**src/rtl/sr_drive_ctrl.sv**
```systemverilog
// sr_drive_ctrl: debounces raw set/clear requests, edge-detects them and issues
// clean, fixed-width, mutually exclusive s/r pulses to a downstream sr_ff.
// A shadow copy of the flip-flop state is kept for monitoring.
// Optional feature macro: SR_DRIVE_TOGGLE_EN adds a debounced toggle request (tog_in).
module sr_drive_ctrl #(
    parameter int unsigned DEB_CYC   = 4,
    parameter int unsigned PULSE_CYC = 2,
    parameter int unsigned GAP_CYC   = 1
) (
    input  logic clk,
    input  logic rst,
    input  logic set_in,
    input  logic clr_in,
`ifdef SR_DRIVE_TOGGLE_EN
    input  logic tog_in,
`endif
    output logic s,
    output logic r,
    output logic busy,
    output logic q_shadow,
    output logic conflict
);

    // Lane 0 = set, lane 1 = clear, lane 2 = toggle (when enabled).
`ifdef SR_DRIVE_TOGGLE_EN
    localparam int unsigned NIN = 3;
`else
    localparam int unsigned NIN = 2;
`endif
    localparam int unsigned DW   = $clog2(DEB_CYC + 1);
    localparam int unsigned CMAX = (PULSE_CYC > GAP_CYC) ? PULSE_CYC : GAP_CYC;
    localparam int unsigned CW   = $clog2(CMAX + 1);

    typedef enum logic [1:0] {
        IDLE    = 2'd0,
        S_PULSE = 2'd1,
        R_PULSE = 2'd2,
        GAP     = 2'd3
    } state_t;

    logic [NIN-1:0]         raw;
    logic [NIN-1:0]         stable_q, stable_d;
    logic [NIN-1:0]         stable_dly_q, stable_dly_d;
    logic [NIN-1:0][DW-1:0] deb_cnt_q, deb_cnt_d;
    logic [NIN-1:0]         rise;

    logic                   set_ev, clr_ev;
    logic                   set_take, clr_take;
    logic                   set_pend_q, set_pend_d;
    logic                   clr_pend_q, clr_pend_d;

    state_t                 state_q, state_d;
    logic [CW-1:0]          cnt_q, cnt_d;
    logic                   q_shadow_q, q_shadow_d;
    logic                   conflict_q, conflict_d;
    logic                   s_q, s_d;
    logic                   r_q, r_d;
    logic                   busy_q, busy_d;

    // Gather raw request lines into one vector for the debounce lanes.
    always_comb begin
        raw    = '0;
        raw[0] = set_in;
        raw[1] = clr_in;
`ifdef SR_DRIVE_TOGGLE_EN
        raw[2] = tog_in;
`endif
    end

    // Debounce: accept a new level only after DEB_CYC consecutive differing samples.
    always_comb begin
        stable_d     = stable_q;
        stable_dly_d = stable_q;
        deb_cnt_d    = '0;
        for (int i = 0; i < int'(NIN); i++) begin
            if (raw[i] != stable_q[i]) begin
                if (deb_cnt_q[i] == DW'(DEB_CYC - 1)) begin
                    stable_d[i] = raw[i];
                end else begin
                    deb_cnt_d[i] = deb_cnt_q[i] + DW'(1);
                end
            end
        end
    end

    // Rising edge of the debounced level, seen one edge after stable rises.
    assign rise = stable_q & ~stable_dly_q;

    // Map debounced edges to set/clear requests; a toggle loses to a direct request.
    always_comb begin
        set_ev = rise[0];
        clr_ev = rise[1];
`ifdef SR_DRIVE_TOGGLE_EN
        if (rise[2] && !rise[0] && !rise[1]) begin
            set_ev = ~q_shadow_q;
            clr_ev = q_shadow_q;
        end
`endif
    end

    // Pulse sequencer: next state, counters, pend bookkeeping and registered outputs.
    always_comb begin
        state_d    = state_q;
        cnt_d      = cnt_q;
        set_take   = 1'b0;
        clr_take   = 1'b0;
        conflict_d = 1'b0;
        q_shadow_d = q_shadow_q;

        case (state_q)
            IDLE: begin
                cnt_d = '0;
                if (set_pend_q && clr_pend_q) begin
                    set_take   = 1'b1;
                    clr_take   = 1'b1;
                    conflict_d = 1'b1;
                end else if (set_pend_q) begin
                    set_take = 1'b1;
                    state_d  = S_PULSE;
                end else if (clr_pend_q) begin
                    clr_take = 1'b1;
                    state_d  = R_PULSE;
                end
            end
            S_PULSE, R_PULSE: begin
                if (cnt_q == CW'(PULSE_CYC - 1)) begin
                    q_shadow_d = (state_q == S_PULSE);
                    cnt_d      = '0;
                    state_d    = (GAP_CYC == 0) ? IDLE : GAP;
                end else begin
                    cnt_d = cnt_q + CW'(1);
                end
            end
            GAP: begin
                if (cnt_q == CW'(GAP_CYC - 1)) begin
                    cnt_d   = '0;
                    state_d = IDLE;
                end else begin
                    cnt_d = cnt_q + CW'(1);
                end
            end
            default: begin
                cnt_d   = '0;
                state_d = IDLE;
            end
        endcase

        // A new edge on the same cycle as a take re-arms the one-deep pend.
        set_pend_d = set_ev | (set_pend_q & ~set_take);
        clr_pend_d = clr_ev | (clr_pend_q & ~clr_take);

        s_d    = (state_d == S_PULSE);
        r_d    = (state_d == R_PULSE);
        busy_d = (state_d != IDLE);
    end

    // State and datapath registers with synchronous active-high reset.
    always_ff @(posedge clk) begin
        if (rst) begin
            stable_q     <= '0;
            stable_dly_q <= '0;
            deb_cnt_q    <= '0;
            set_pend_q   <= 1'b0;
            clr_pend_q   <= 1'b0;
            state_q      <= IDLE;
            cnt_q        <= '0;
            q_shadow_q   <= 1'b0;
            conflict_q   <= 1'b0;
            s_q          <= 1'b0;
            r_q          <= 1'b0;
            busy_q       <= 1'b0;
        end else begin
            stable_q     <= stable_d;
            stable_dly_q <= stable_dly_d;
            deb_cnt_q    <= deb_cnt_d;
            set_pend_q   <= set_pend_d;
            clr_pend_q   <= clr_pend_d;
            state_q      <= state_d;
            cnt_q        <= cnt_d;
            q_shadow_q   <= q_shadow_d;
            conflict_q   <= conflict_d;
            s_q          <= s_d;
            r_q          <= r_d;
            busy_q       <= busy_d;
        end
    end

    assign s        = s_q;
    assign r        = r_q;
    assign busy     = busy_q;
    assign q_shadow = q_shadow_q;
    assign conflict = conflict_q;

endmodule

```
**config.mk**
```make
export PLATFORM = asap7
export DESIGN_NAME = sr_drive_ctrl
export DESIGN_NICKNAME = d
export VERILOG_FILES = /design/src/rtl/sr_drive_ctrl.sv
export SDC_FILE = /design/constraint.sdc
export NUM_CORES = 1
export LEC_CHECK = 0
export BUFFER_PORTS_ARGS = -buffer_cell BUFx4_ASAP7_75t_R
export CAP_MARGIN = 20
export CORE_ASPECT_RATIO = 1.25
export CORE_MARGIN = 1
export CORE_UTILIZATION = 45
export CORNER = BC
export CTS_CLUSTER_SIZE = 28
export DETAILED_ROUTE_END_ITERATION = 8
export PLACE_DENSITY = 0.72
export SLEW_MARGIN = 30
export SYNTH_ARGS = -nofsm -noshare
export SYNTH_HDL_FRONTEND = slang
export SYNTH_SLANG_ARGS = --single-unit
```
**constraint.sdc**
```tcl
# times in ps, capacitances in fF
create_clock -name clk -period 340 [get_ports clk]
set_input_delay 34 -clock clk [delete_from_list [all_inputs] [get_ports clk]]
set_output_delay 34 -clock clk [all_outputs]
set_load 2 [all_outputs]
```
**asap7_excerpts/config.mk**
```make
# From asap7/config.mk (excerpt)
# A value set with ?= is a default, which the design's own settings replace.
export DONT_USE_CELLS          = *x1p*_ASAP7* *xp*_ASAP7*
export DONT_USE_CELLS          += SDF* ICG*
export MIN_ROUTING_LAYER       ?= M2
export MIN_CLK_ROUTING_LAYER   ?= M4
export MAX_ROUTING_LAYER       ?= M7
```
**asap7_excerpts/tech.lef**
```lef
# From asap7/lef/asap7_tech_1x_201209.lef (excerpt)
LAYER M2
  TYPE ROUTING ;
  DIRECTION HORIZONTAL ;
  WIDTH 0.018 ;
  PITCH 0.045 0.036 ;
END M2
LAYER M3
  TYPE ROUTING ;
  DIRECTION VERTICAL ;
  PITCH 0.036 ;
  WIDTH 0.018 ;
END M3
LAYER M4
  TYPE ROUTING ;
  DIRECTION HORIZONTAL ;
  PITCH 0.048 ;
  WIDTH 0.024 ;
END M4
LAYER M5
  TYPE ROUTING ;
  DIRECTION VERTICAL ;
  PITCH 0.048 ;
  WIDTH 0.024 ;
END M5
LAYER M6
  TYPE ROUTING ;
  DIRECTION HORIZONTAL ;
  PITCH 0.064 ;
  WIDTH 0.032 ;
END M6
LAYER M7
  TYPE ROUTING ;
  DIRECTION VERTICAL ;
  PITCH 0.064 ;
  WIDTH 0.032 ;
  TYPE ROUTING ;
  DIRECTION VERTICAL ;
END M7
# From asap7/lef/asap7sc7p5t_28_R_1x_220121a.lef (excerpt)
SITE asap7sc7p5t
  CLASS CORE ;
  SIZE 0.054 BY 0.270 ;
END asap7sc7p5t
```
**asap7_excerpts/setRC.tcl**
```tcl
# From asap7/setRC.tcl (excerpt)
# Resistance in kohm and capacitance in fF, per um of wire. Final timing uses extracted values instead.
set_layer_rc -layer M2 -resistance 4.62311E-02 -capacitance 1.84542E-01
set_layer_rc -layer M3 -resistance 3.63251E-02 -capacitance 1.53955E-01
set_layer_rc -layer M4 -resistance 2.03083E-02 -capacitance 1.89434E-01
set_layer_rc -layer M5 -resistance 1.93005E-02 -capacitance 1.71593E-01
set_layer_rc -layer M6 -resistance 1.18619E-02 -capacitance 1.76146E-01
set_layer_rc -layer M7 -resistance 1.25311E-02 -capacitance 1.47030E-01
set_wire_rc -signal -resistance 3.23151E-02 -capacitance 1.73323E-01
set_wire_rc -clock -resistance 5.13971E-02 -capacitance 1.44549E-01
```
**asap7_excerpts/cells.lib**
```liberty
/* Excerpt of the cell library that the flow read, with its values unchanged. Cells: for some kinds
   of gate, the type with the most total area after synthesis of run 1. Some cells of the worst
   setup path after layout of run 1 are included. Some of that path's arcs have their delay table,
   with only the index points near the path's slews and loads. Where several tables fit an arc's
   edges, the slowest sets its delay; tables that set no delay on this path are left out. Units and
   nominal conditions, the same in each file, are given once. Everything else is left out. */
/* asap7/lib/NLDM/asap7sc7p5t_AO_RVT_FF_nldm_211120.lib.gz */
library (asap7sc7p5t_AO_RVT_FF_nldm_211120) {
  delay_model : table_lookup;
  capacitive_load_unit (1,ff);
  leakage_power_unit : "1pW";
  time_unit : "1ps";
  voltage_unit : "1V";
  input_threshold_pct_fall : 50;
  input_threshold_pct_rise : 50;
  nom_temperature : 0;
  nom_voltage : 0.77;
  output_threshold_pct_fall : 50;
  output_threshold_pct_rise : 50;
  slew_lower_threshold_pct_fall : 10;
  slew_lower_threshold_pct_rise : 10;
  slew_upper_threshold_pct_fall : 90;
  slew_upper_threshold_pct_rise : 90;
  operating_conditions (PVT_0P77V_0C) {
    process : 1;
    temperature : 0;
    voltage : 0.77;
  }
  lu_table_template (delay_template_7x7_x1) {
    variable_1 : input_net_transition;
    variable_2 : total_output_net_capacitance;
  }
  cell (AO21x1_ASAP7_75t_R) {
    area : 0.08748;
    pin (Y) {
      direction : output;
      function : "(A1 * A2) + (B)";
      max_capacitance : 46.08;
      timing () {
        related_pin : "B";
        timing_sense : positive_unate;
        timing_type : combinational;
        when : "(!A1 * A2)";
        cell_rise (delay_template_7x7_x1) {
          index_1 ("20, 40");
          index_2 ("0.72, 1.44, 2.88");
          values ( \
            "13.9533, 16.1035, 20.0729", \
            "16.7949, 18.9545, 22.9151" \
          );
        }
      }
    }
    pin (A1) {
      direction : input;
      capacitance : 0.620008;
      rise_capacitance : 0.620008;
      fall_capacitance : 0.611597;
    }
    pin (A2) {
      direction : input;
      capacitance : 0.634173;
      rise_capacitance : 0.634173;
      fall_capacitance : 0.634001;
    }
    pin (B) {
      direction : input;
      capacitance : 0.634463;
      rise_capacitance : 0.626818;
      fall_capacitance : 0.634463;
    }
  }
}
/* asap7/lib/NLDM/asap7sc7p5t_INVBUF_RVT_FF_nldm_220122.lib.gz */
library (asap7sc7p5t_INVBUF_RVT_FF_nldm_211120) {
  cell (INVx1_ASAP7_75t_R) {
    area : 0.04374;
    leakage_power () {
      value : 32.6162;
    }
    pin (Y) {
      direction : output;
      function : "!A";
      max_capacitance : 46.08;
    }
    pin (A) {
      direction : input;
      capacitance : 0.683716;
      rise_capacitance : 0.683678;
      fall_capacitance : 0.683716;
    }
  }
}
/* asap7/lib/NLDM/asap7sc7p5t_OA_RVT_FF_nldm_211120.lib.gz */
library (asap7sc7p5t_OA_RVT_FF_nldm_211120) {
  lu_table_template (delay_template_7x7_x1) {
    variable_1 : input_net_transition;
    variable_2 : total_output_net_capacitance;
  }
  cell (OA211x2_ASAP7_75t_R) {
    area : 0.11664;
    pin (Y) {
      direction : output;
      function : "(A1 * B * C) + (A2 * B * C)";
      max_capacitance : 92.16;
      timing () {
        related_pin : "B";
        timing_sense : positive_unate;
        timing_type : combinational;
        when : "(A1 * !A2 * C)";
        cell_rise (delay_template_7x7_x1) {
          index_1 ("10, 20, 40");
          index_2 ("1.44, 2.88, 5.76");
          values ( \
            "21.0047, 23.8775, 28.6563", \
            "23.1398, 26.0131, 30.7879", \
            "26.4805, 29.3783, 34.2161" \
          );
        }
      }
    }
    pin (A1) {
      direction : input;
      capacitance : 0.541166;
      rise_capacitance : 0.536639;
      fall_capacitance : 0.541166;
    }
    pin (A2) {
      direction : input;
      capacitance : 0.570419;
      rise_capacitance : 0.570067;
      fall_capacitance : 0.570419;
    }
    pin (B) {
      direction : input;
      capacitance : 0.437017;
      rise_capacitance : 0.437017;
      fall_capacitance : 0.430291;
    }
    pin (C) {
      direction : input;
      capacitance : 0.447261;
      rise_capacitance : 0.447261;
      fall_capacitance : 0.439142;
    }
  }
}
/* asap7/lib/NLDM/asap7sc7p5t_SIMPLE_RVT_FF_nldm_211120.lib.gz */
library (asap7sc7p5t_SIMPLE_RVT_FF_nldm_250407) {
  lu_table_template (delay_template_7x7) {
    variable_1 : input_net_transition;
    variable_2 : total_output_net_capacitance;
  }
  cell (AND2x2_ASAP7_75t_R) {
    area : 0.08748;
    cell_leakage_power : 91.3895;
    leakage_power () {
      value : 91.3895;
    }
    pin (Y) {
      direction : output;
      function : "(A * B)";
      max_capacitance : 92.16;
    }
    pin (A) {
      direction : input;
      capacitance : 0.565527;
      rise_capacitance : 0.565527;
      fall_capacitance : 0.554236;
    }
    pin (B) {
      direction : input;
      capacitance : 0.577011;
      rise_capacitance : 0.576139;
      fall_capacitance : 0.577011;
    }
  }
  cell (NAND2x2_ASAP7_75t_R) {
    area : 0.1458;
    pin (Y) {
      direction : output;
      function : "(!A) + (!B)";
      max_capacitance : 92.16;
      timing () {
        related_pin : "A";
        timing_sense : negative_unate;
        timing_type : combinational;
        cell_rise (delay_template_7x7) {
          index_1 ("40, 80");
          index_2 ("1.44, 2.88, 5.76");
          values ( \
            "16.3774, 19.5022, 24.8643", \
            "22.4811, 26.5498, 33.5988" \
          );
        }
      }
    }
    pin (A) {
      direction : input;
      capacitance : 2.09909;
      rise_capacitance : 2.09909;
      fall_capacitance : 2.03619;
    }
    pin (B) {
      direction : input;
      capacitance : 2.22176;
      rise_capacitance : 2.21795;
      fall_capacitance : 2.22176;
    }
  }
  cell (OR2x6_ASAP7_75t_R) {
    area : 0.17496;
    pin (Y) {
      direction : output;
      function : "(A) + (B)";
      max_capacitance : 184.32;
      timing () {
        related_pin : "A";
        timing_sense : positive_unate;
        timing_type : combinational;
        cell_rise (delay_template_7x7) {
          index_1 ("5, 10, 20");
          index_2 ("2.88, 5.76, 11.52");
          values ( \
            "14.7434, 16.6251, 19.7858", \
            "16.2903, 18.1678, 21.3321", \
            "19.2979, 21.165, 24.3118" \
          );
        }
      }
    }
    pin (A) {
      direction : input;
      capacitance : 1.11296;
      rise_capacitance : 1.11296;
      fall_capacitance : 1.11205;
    }
    pin (B) {
      direction : input;
      capacitance : 1.10821;
      rise_capacitance : 1.08337;
      fall_capacitance : 1.10821;
    }
  }
  cell (OR3x1_ASAP7_75t_R) {
    area : 0.08748;
    cell_leakage_power : 72.8067;
    leakage_power () {
      value : 72.8067;
    }
    pin (Y) {
      direction : output;
      function : "(A) + (B) + (C)";
      max_capacitance : 46.08;
    }
    pin (A) {
      direction : input;
      capacitance : 0.653695;
      rise_capacitance : 0.653695;
      fall_capacitance : 0.652467;
    }
    pin (B) {
      direction : input;
      capacitance : 0.613187;
      rise_capacitance : 0.60146;
      fall_capacitance : 0.613187;
    }
    pin (C) {
      direction : input;
      capacitance : 0.646268;
      rise_capacitance : 0.633163;
      fall_capacitance : 0.646268;
    }
  }
}
/* asap7/lib/NLDM/asap7sc7p5t_SEQ_RVT_FF_nldm_220123.lib */
library (asap7sc7p5t_SEQ_RVT_FF_nldm_220123) {
  lu_table_template (delay_template_7x7) {
    variable_1 : input_net_transition;
    variable_2 : total_output_net_capacitance;
  }
  cell (DFFHQNx1_ASAP7_75t_R) {
    area : 0.2916;
    leakage_power () {
      value : 150.698;
    }
    pin (QN) {
      direction : output;
      function : "IQN";
      max_capacitance : 46.08;
      timing () {
        related_pin : "CLK";
        timing_sense : non_unate;
        timing_type : rising_edge;
        cell_fall (delay_template_7x7) {
          index_1 ("10, 20, 40");
          index_2 ("5.76, 11.52");
          values ( \
            "51.954, 66.7169", \
            "54.6668, 69.46", \
            "58.5865, 73.3693" \
          );
        }
      }
    }
    pin (CLK) {
      direction : input;
      capacitance : 0.52201;
      rise_capacitance : 0.517449;
      fall_capacitance : 0.52201;
    }
    pin (D) {
      direction : input;
      capacitance : 0.62135;
      rise_capacitance : 0.62135;
      fall_capacitance : 0.619256;
    }
    ff (IQN,IQNN) {
      clocked_on : "CLK";
      next_state : "!D";
    }
  }
}
```
## Word level (Yosys, flattened, before mapping)

Cells that the tools add are included.

- $add $sub $neg: 3
- Equality and inequality tests: 10
- Muxes and demuxes: 17
- Bitwise logic cells: 11
- Reduce and logical (&&, ||, !) cells: 11

Operator list:

| operator | number |
|---|---|
| 2-bit two-way mux | 7 |
| 2-bit one-hot mux with 3 select lines | 2 |
| 1-bit two-way mux | 8 |
| 3-bit by 1-bit adder with 3-bit output, second input constant | 2 |
| 2-bit by 1-bit equality test with 1-bit output, second input constant | 3 |
| 2-bit equality test, second input constant | 3 |
| 3-bit by 2-bit equality test with 1-bit output, second input constant | 2 |
| 2-bit AND reduction | 3 |
| 3-bit OR reduction | 2 |
| 1-bit NOT | 5 |
| 2-bit zero test | 2 |
| 2-bit OR reduction | 2 |
| 2-bit by 1-bit adder with 2-bit output, second input constant | 1 |
| 1-bit AND | 2 |
| 2-bit AND | 1 |
| 1-bit inequality test | 2 |
| 2-bit NOT | 1 |
| 1-bit OR | 2 |
| 2-bit nonzero test | 1 |
| 1-bit logical AND | 1 |

- Register bits: 21
- Bits of input ports: 4
- Output and inout bits: 5
- Logic and storage cells: 66

## Depth between registers and ports, before layout

Gate-level depths: netlist of run 1.

- Depth in word-level cells: 7
- Gate-level depth with buffers: 6
- Depth with buffers taken out: 4

## Least setup slack after synthesis of run 1

OpenSTA, ideal clock, no wires.

- Path kind: register to register
- From: register state_q[1]
- To: register busy_q, in the netlist busy
- Data arrival time: 142.3 ps
- Path slack: 190.2 ps
- Cell stages (with the launch flop): 6
- Buffers on the path: 1
- Period minus slack after synthesis: 149.8 ps
- Cell sequence: DFFHQNx1 -> INVx1 -> OA21x2 -> OA211x2 -> BUFx6f -> OR2x6

- Longest elaborated chain between the ends: 5
- Elaborated cells on any way between the ends: 12

Ends and longest elaborated chain:

| what | line | source |
|---|---|---|
| start: declaration | 52 | `state_t state_q, state_d;` |
| start signal: assignment | 178 | `state_q <= state_d;` |
| 2-bit two-way mux | 120 | `end else if (clr_pend_q) begin` |
| 2-bit two-way mux | 117 | `end else if (set_pend_q) begin` |
| 2-bit two-way mux | 113 | `if (set_pend_q && clr_pend_q) begin` |
| 2-bit one-hot mux with 3 select lines * | 110 | `case (state_q)` |
| 2-bit nonzero test * | 154 | `busy_d = (state_d != IDLE);` |
| end signal: assignment | 184 | `busy_q <= busy_d;` |
| end: declaration | 58 | `logic busy_q, busy_d;` |

Mark *: on every way between the ends. The rest lies on a longest branch, timed or not.
A chain may end at the register's enable or synchronous reset.

## Worst setup path after layout of run 1

- From: register state_q[0]
- To: register busy_q, in the netlist busy

The elaborated chain is that of the path after synthesis.

## The excerpt's cells in the synthesized netlist of run 1

Instances and area:

| cell | number | total area (um^2) |
|---|---|---|
| DFFHQNx1 | 21 | 6.124 |
| INVx1 | 15 | 0.656 |
| AND2x2 | 6 | 0.525 |
| OR3x1 | 5 | 0.437 |
| OA211x2 | 3 | 0.350 |
| AO21x1 | 3 | 0.262 |
| OR2x6 | 1 | 0.175 |
| NAND2x2 | 1 | 0.146 |
| types not in the excerpt (20) | 34 | 3.864 |
| total | 89 | 12.539 |

## Cell delays on the worst setup path of the routed design of run 1

Extracted parasitics: loads include the wires, and delays are computed at the effective capacitance, not at the whole load.

- Path kind: register to register
- Launch clock arrival: 35.2 ps

Arc by arc:

| cell | arc | edge in and out | input wire delay (ps) | input transition (ps) | output load (fF) | cell delay (ps) | arrival at the output (ps) |
|---|---|---|---|---|---|---|---|
| DFFHQNx1 | CLK -> QN | rise -> fall | 0.0 | 27.8 | 8.06 | 61.4 | 96.7 |
| NAND2x2 | A -> Y | fall -> rise | 1.5 | 52.0 | 2.84 | 21.5 | 119.6 |
| AO21x1 | B -> Y | rise -> rise | 0.3 | 23.0 | 2.02 | 18.0 | 137.9 |
| OA211x2 | B -> Y | rise -> rise | 0.2 | 15.8 | 2.52 | 24.3 | 162.4 |
| OR2x6 | A -> Y | rise -> rise | 0.2 | 14.4 | 0.70 | 16.2 | 178.7 |

- Data arrival time: 178.8 ps
- Data required time: 370.9 ps
- Path slack: 192.1 ps

==> summary.txt, run 1 <==
Run status
  • Outcome: completed

GRT
  • Pin count of the biggest net entering global routing: 14
  • First-pass GRT wire length: 287 µm
  • GRT Overall Usage: 0.0429
  • GR Overflow Total: 0
  • Vias in the first global route: 719

Pwr
  • Int Pwr: 0.177 mW
  • Flop pwr share: 0.479
  • Peak VDD IR: 0.00812 V
  • Leak: 9.06 nW
  • Combinational power share: 0.164
  • Clock power share: 0.357
  • Switching power: 0.0547 mW
  • Sw Share: 0.236
  • Cell Pwr Density: 15700 mW/mm²

Timing
  • Actual slew at the worst max-slew pin: 58.1 ps
  • Fmax: 6.76 GHz
  • Setup TNS: 0 ps
  • Worst slew margin: 0.819
  • Unrepaired setup endpoints after global routing: no
  • Max-slew violation count: 0
  • Final min period: 148 ps
  • Final Skew: 3.21 ps
  • Final hold vios: 0
  • Final period utilization: 0.435
  • Final setup vio count: 0

Flow run
  • MaxCap Viol Count: 0

Die
  • # rows: 21
  • Die width: 6.72 µm
  • Die area: 53.1 µm²
  • Core Box Area: 26.3 µm²
  • Chip Height: 7.90 µm
  • Top Ports: 9
  • Initial core utilization: 0.476

Synthesis
  • Syn avg cell area: 0.141 µm²
  • Top cells by area, synth: DFFHQNx1 (49%), INVx1 (5.2%), AND2x2 (4.2%)
  • Post-Synthesis Cell Area: 12.5 µm²
  • Synth Register Bits: 21
  • Post-Syn Nets: 93
  • Top cell type's share of synthesized area: 0.488
  • Post-synthesis sequential area ratio: 0.488
  • Netlist cell types: 28
  • Cells after Synth: 89
  • Synth warn: 1
  • Synth area leader: DFFHQNx1

Place
  • Dpl cells: 135
  • DP Area: 14.1 µm²
  • DPL Wire Length: 122 µm
  • Final RePlAce weighted congestion: 0.472
  • PortBufs: 8

Detailed routing
  • Detailed-route via count: 710
  • # DRC: 0
  • 1st-iter DRT viols: 16
  • WL final: 161 µm
  • Post-route ant nets: 0
  • WL per Instance: 1.16 µm
  • Vias per inst: 5.11
  • TritonRoute pass-1 iters: 2

Critical path
  • Startpoint Class: flop
  • Slowest CP cell: DFFHQNx1
  • CP arrival: 179 ps
  • CP max FO: 8
  • Crit-path cells: NAND2x2, AO21x1, OA211x2, OR2x6
  • Critical path required time: 371 ps
  • CP endpoint kind: flop
  • Largest stage delay on the critical path: 61 ps
  • Crit Path Category: flop to flop

CTS
  • Post-CTS setup buffer count: 0
  • Sink Count: 21
  • Num CTS Buffers: 3
  • Hold Buf Count CTS: 0
  • CTS-repair resized insts: 0
  • Clk buf depth: 2
  • Skew-Pair Late Insertion Delay: 36 ps
  • Root Driver: BUFx2
  • CTS tree: done
  • Clock transition at the registers of the reported paths: 28 ps
  • Htree depth: 1

Final layout
  • N_diodes: 0
  • Layout cell share with drive strength beyond 1: 0.351
  • Layout filler cell count: 146
  • Non-Filler Instances: 139
  • Final core occ: 0.561
  • Fin area: 14.8 µm²
  • Area of the multi-input gates: 5.31 µm²
  • Layout Area Growth over Synthesis: 17.9%
  • Register area: 6.12 µm²
  • Layout Nets: 102

Min path
  • Hold Crit Class: input port to flop
==> cells in the mapped netlist <==
| master | instances |
|---|---|
| DFFHQNx1 | 21 |
| INVx1 | 15 |
| AND2x2 | 6 |
| OR3x1 | 5 |
| AND3x1 | 4 |
| NAND2x1 | 4 |
| AO21x1 | 3 |
| OA211x2 | 3 |
| OR2x2 | 3 |
| AND4x1 | 2 |
| AOI21x1 | 2 |
| BUFx6f | 2 |
| NOR2x1 | 2 |
| XNOR2x2 | 2 |
| XOR2x2 | 2 |
| AND4x2 | 1 |
| AO22x1 | 1 |
| AO32x1 | 1 |
| AOI221x1 | 1 |
| BUFx2 | 1 |
| BUFx3 | 1 |
| NAND2x2 | 1 |
| OA21x2 | 1 |
| OA22x2 | 1 |
| OAI21x1 | 1 |
| OAI22x1 | 1 |
| OR2x6 | 1 |
| OR4x2 | 1 |
==> stage by stage <==
stage | total power [mW] | hold WS [ps] | setup slack, ps
2_1_floorplan | 0.148 | 39.8 | 190
3_3_place_gp | 0.153 | 41.0 | 190
3_5_place_dp | 0.153 | 41.4 | 188
4_1_cts | 0.232 | 10.1 | 193
5_1_grt | 0.237 | 9.57 | 189
6_report | 0.232 | 10.2 | 192
==> flip-flops by register name, summed over array words and instances, names as in the netlist <==
signal,count
conflict,1
clr_pend_q,1
stable_dly_q,2
s,1
set_pend_q,1
q_shadow,1
cnt_q,2
deb_cnt_q,6
r,1
busy,1
state_q,2
stable_dly_d,2
==> final timing paths <==
check,from,end,slack (ps),cells past startpoint
worst max-delay path,state_q[0]$_SDFF_PP0_,busy$_SDFF_PP0_,192,4
worst min-delay path,rst,cnt_q[1]$_SDFF_PP0_,10,2
worst max register to register,state_q[0]$_SDFF_PP0_,busy$_SDFF_PP0_,192,4
worst min register to register,deb_cnt_q[2]$_SDFF_PP0_,deb_cnt_q[2]$_SDFF_PP0_,42,2
==> power groups by stage <==
stage               Sequential (mW)  Clock [mW]  Combinational (mW)
floorplan                     0.112           0              0.0357
global placement              0.115           0              0.0380
detailed placement            0.115           0              0.0384
CTS                           0.111      0.0829              0.0385
global route                  0.111      0.0857              0.0398
finish                        0.111      0.0827              0.0381
==> worst max-delay path, delay by kind of cell, from the launching register on <==
kind / cells / cell delay [ps]
compound gates: 2 / 42
flops: 1 / 61
simple gates: 2 / 38
==> logic make-up (layout without fill, tap and decap cells) <==
kind of cell / Yosys count / after routing / synth area share
AO/OA/AOI/OAI: 15 / 15 / 0.144
XOR/XNOR: 4 / 4 / 0.0512
buffers and inverters: 19 / 27 / 0.0884
flip-flops: 21 / 21 / 0.488
AND/OR/NAND/NOR: 30 / 30 / 0.228
==> layout by cell type (no fill, tap or decap), types with 2 or more instances in the layout <==
master	synthesis	final
DFFHQNx1	21	21
INVx1	15	15
BUFx4	0	8
AND2x2	6	6
OR3x1	5	5
NAND2x1	4	4
AND3x1	4	4
OR2x2	3	3
AO21x1	3	3
OA211x2	3	3
BUFx2	1	3
XNOR2x2	2	2
AND4x1	2	2
AOI21x1	2	2
NOR2x1	2	2
XOR2x2	2	2
==> per-layer routing <==
layer / global-route usage / up-vias / routed length (µm)
M1: - / 305 / -
M2: 0.0875 / 379 / 63
M3: 0.0837 / 18 / 82
M4: 0.0181 / 8 / 9
M5: 0.0216 / 0 / 6
M6: 0 / 0 / 0
M7: 0 / - / 0
==> area by class of cell <==
type	instances	area share
repair buffers	8	0.0552
flip-flops and latches	21	0.414
well taps	42	0.0828
clock buffers	4	0.0444
multi-input cells	49	0.359
inverters	15	0.0444
No activity file was read; power rests on OpenSTA's default activity.
==> run 2: changes to the inputs <==
ABC_AREA = 1   (was not set)
PLACE_DENSITY = 0.74   (was 0.72)
clock period = 130 ps   (was 340 ps; I/O delays follow)
==> run 2 against run 1 <==
The flow now finishes with violations (setup timing). Clock power up 35%. Cell area increased by 17%. Combinational power is 17% lower. Critical endpoint is now s$_SDFF_PP0_. Largest power group unchanged. Routed wire length up 16%. Via count grew 15%. Sequential share of layout area is 5.9 points lower. Highest routed layer unchanged. First-iteration DRC count is 81% lower. Global-route usage about the same. Clock skew decreased by 0.73 ps. Critical path type unchanged.
==> summary.txt, run 2 <==
GRT
  • First-pass GRT wire length: 319 µm
  • GR Overflow Total: 0
  • Pin count of the biggest net entering global routing: 12
  • GRT Overall Usage: 0.0428
  • Vias in the first global route: 810

Die
  • Die area: 57.8 µm²
  • Initial core utilization: 0.477
  • Top Ports: 9
  • Core Box Area: 29.5 µm²
  • Chip Height: 8.25 µm
  • Die width: 7.00 µm
  • # rows: 22

CTS
  • Root Driver: BUFx2
  • Clk buf depth: 2
  • Num CTS Buffers: 3
  • Htree depth: 1
  • Clock transition at the registers of the reported paths: 25 ps
  • Skew-Pair Late Insertion Delay: 34 ps
  • Sink Count: 21
  • CTS tree: done

Critical path
  • Reg2Reg Depth: 6
  • CP endpoint kind: flop
  • Startpoint Class: flop
  • Critical path required time: 157 ps
  • Crit Path Category: flop to flop
  • Reg-to-reg critical path endpoint: s$_SDFF_PP0_
  • Crit path from: state_q[1]$_SDFF_PP0_
  • Setup slack, reg-to-reg: -3 ps
  • CP arrival: 160 ps
  • Worst r2r src: state_q[1]$_SDFF_PP0_
  • CP max FO: 3
  • Worst Setup EP: s$_SDFF_PP0_

Run status
  • Outcome: finished, violations left
  • Failing checks: setup timing

Synthesis
  • Top cells by count, synth: DFFHQNx1 (21), INVx1 (16), NOR2x1 (12)
  • Synth Register Bits: 21
  • Top cells by area, synth: DFFHQNx1 (43%), NOR2x1 (7.5%), OAI21x1 (6.6%)
  • Top cell type's share of synthesized area: 0.435
  • Post-Synthesis Cell Area: 14.1 µm²
  • Syn avg cell area: 0.135 µm²
  • Cells after Synth: 104
  • Main combinational cell family by area after synthesis: simple AND/OR/NAND/NOR gates
  • Post-Syn Nets: 108
  • Top-count cell post-synth: DFFHQNx1
  • Ys async rst share: 0
  • Adder-cell share of the synthesized area: 0
  • Top_reg_cell synth: DFFHQNx1
  • Post-synthesis simple-gate area fraction: 0.286
  • Post-synthesis sequential area ratio: 0.435
  • Compound-Gate Fraction of Synth Area: 0.137
  • XOR/XNOR Fraction of Synth Area: 0.0228
  • Synth warn: 1
  • Netlist cell types: 24
  • Synth area leader: DFFHQNx1

Min path
  • Hold path depth: 3
  • Hold Crit Class: input port to flop

Timing
  • Final period utilization: 1.02
  • Max-slew violation count: 0
  • Worst slew margin: 0.903
  • Final hold vios: 0
  • Unrepaired setup endpoints after global routing: yes
  • Fmax: 7.54 GHz
  • Final min period: 133 ps
  • Setup TNS: -4.46 ps
  • Worst setup margin: -2.54 ps
  • Actual slew at the worst max-slew pin: 31.0 ps
  • Final Skew: 2.47 ps
  • Final setup vio count: 3
  • Hold slack: 2.05 ps

Detailed routing
  • Vias per inst: 4.85
  • TritonRoute pass-1 iters: 2
  • WL per Instance: 1.10 µm
  • Detailed-route via count: 820
  • Post-route ant nets: 0
  • # DRC: 0
  • WL final: 186 µm
  • 1st-iter DRT viols: 3

Place
  • Dpl cells: 160
  • PortBufs: 8
  • DPL Wire Length: 151 µm
  • Pre-CTS WS: -6.39 ps
  • Final RePlAce weighted congestion: 0.487

Pwr
  • Peak VDD IR: 0.0110 V
  • Cell Pwr Density: 22700 mW/mm²
  • Tot Pwr: 0.394 mW
  • Leak: 11.4 nW

Final layout
  • Max reg flops: 6
  • Largest register by flop count: deb_cnt_q
  • Layout cell share with drive strength beyond 1: 0.400
  • N_diodes: 0
  • Most common cell after layout, fill and taps aside: DFFHQNx1
  • Most frequent cells in the layout: DFFHQNx1 (18), INVx1 (16), NOR2x1 (12)
  • Layout Nets: 130
  • Non-Filler Instances: 169
  • Layout Area Growth over Synthesis: 23.2%

Flow run
  • MaxCap Viol Count: 0
## run 2: worst min-delay path by stage
stage | from | endpoint | slack [ps]
3_5_place_dp | rst | busy$_SDFF_PP0_ | 32
4_1_cts | rst | q_shadow$_SDFFE_PP0P_ | 2
5_1_grt | rst | q_shadow$_SDFFE_PP0P_ | 2
3_3_place_gp | rst | busy$_SDFF_PP0_ | 32
2_1_floorplan | set_in | stable_dly_d[0]$_SDFFE_PP0P_ | 15
6_report | rst | q_shadow$_SDFFE_PP0P_ | 2
## run 2: repair_timing
action	in CTS	in global routing
hold buffers	3	0
setup buffers	1	1
endpoints found under the setup margin	5	5
gates resized for setup	1	5
endpoints found under the hold margin	5	0
pin swaps	3	6
## run 2: layout make-up
type                    instances  area (µm²)
repair buffers                 20        2.00
multi-input cells              57        6.40
clock buffers                   4       0.292
fillers                       162        12.2
flip-flops and latches         21        6.17
inverters                      23        1.21
well taps                      44        1.28
## run 2: kinds of logic after synthesis
kind of cell    count (synthesis)
simple gates                   38
buf+inv                        26
flops                          21
compound gates                 17
xor+xnor                        2
## run 2: per-layer routing
metal  GRT usage  vias to the layer above  wire length, µm
M1             -                      360                -
M2        0.0844                      427               70
M3        0.0924                       26              101
M4        0.0129                        7                9
M5        0.0175                        0                5
M6             0                        0                0
M7             0                        -                0
## run 2: where the power goes
part | internal [mW] | total, mW | switching (mW)
Combinational | 0.0154 | 0.0318 | 0.0164
Sequential | 0.247 | 0.250 | 0.00373
Clock | 0.0413 | 0.112 | 0.0710
## run 2: critical path, stage by stage, from the launching register on
cell and delay, ps:
DFFHQNx2 52, BUFx6f 19, INVx4 6, NAND3x1 8, NAND2x1 16, OAI21x1 15, NOR2x2 9
## run 2: metrics by stage
stage	utilization	cell area (µm²)
6_report	0.588	17.4
5_1_grt	0.588	17.4
4_1_cts	0.582	17.2
3_5_place_dp	0.557	16.4
3_3_place_gp	0.557	16.4
2_1_floorplan	-	14.1
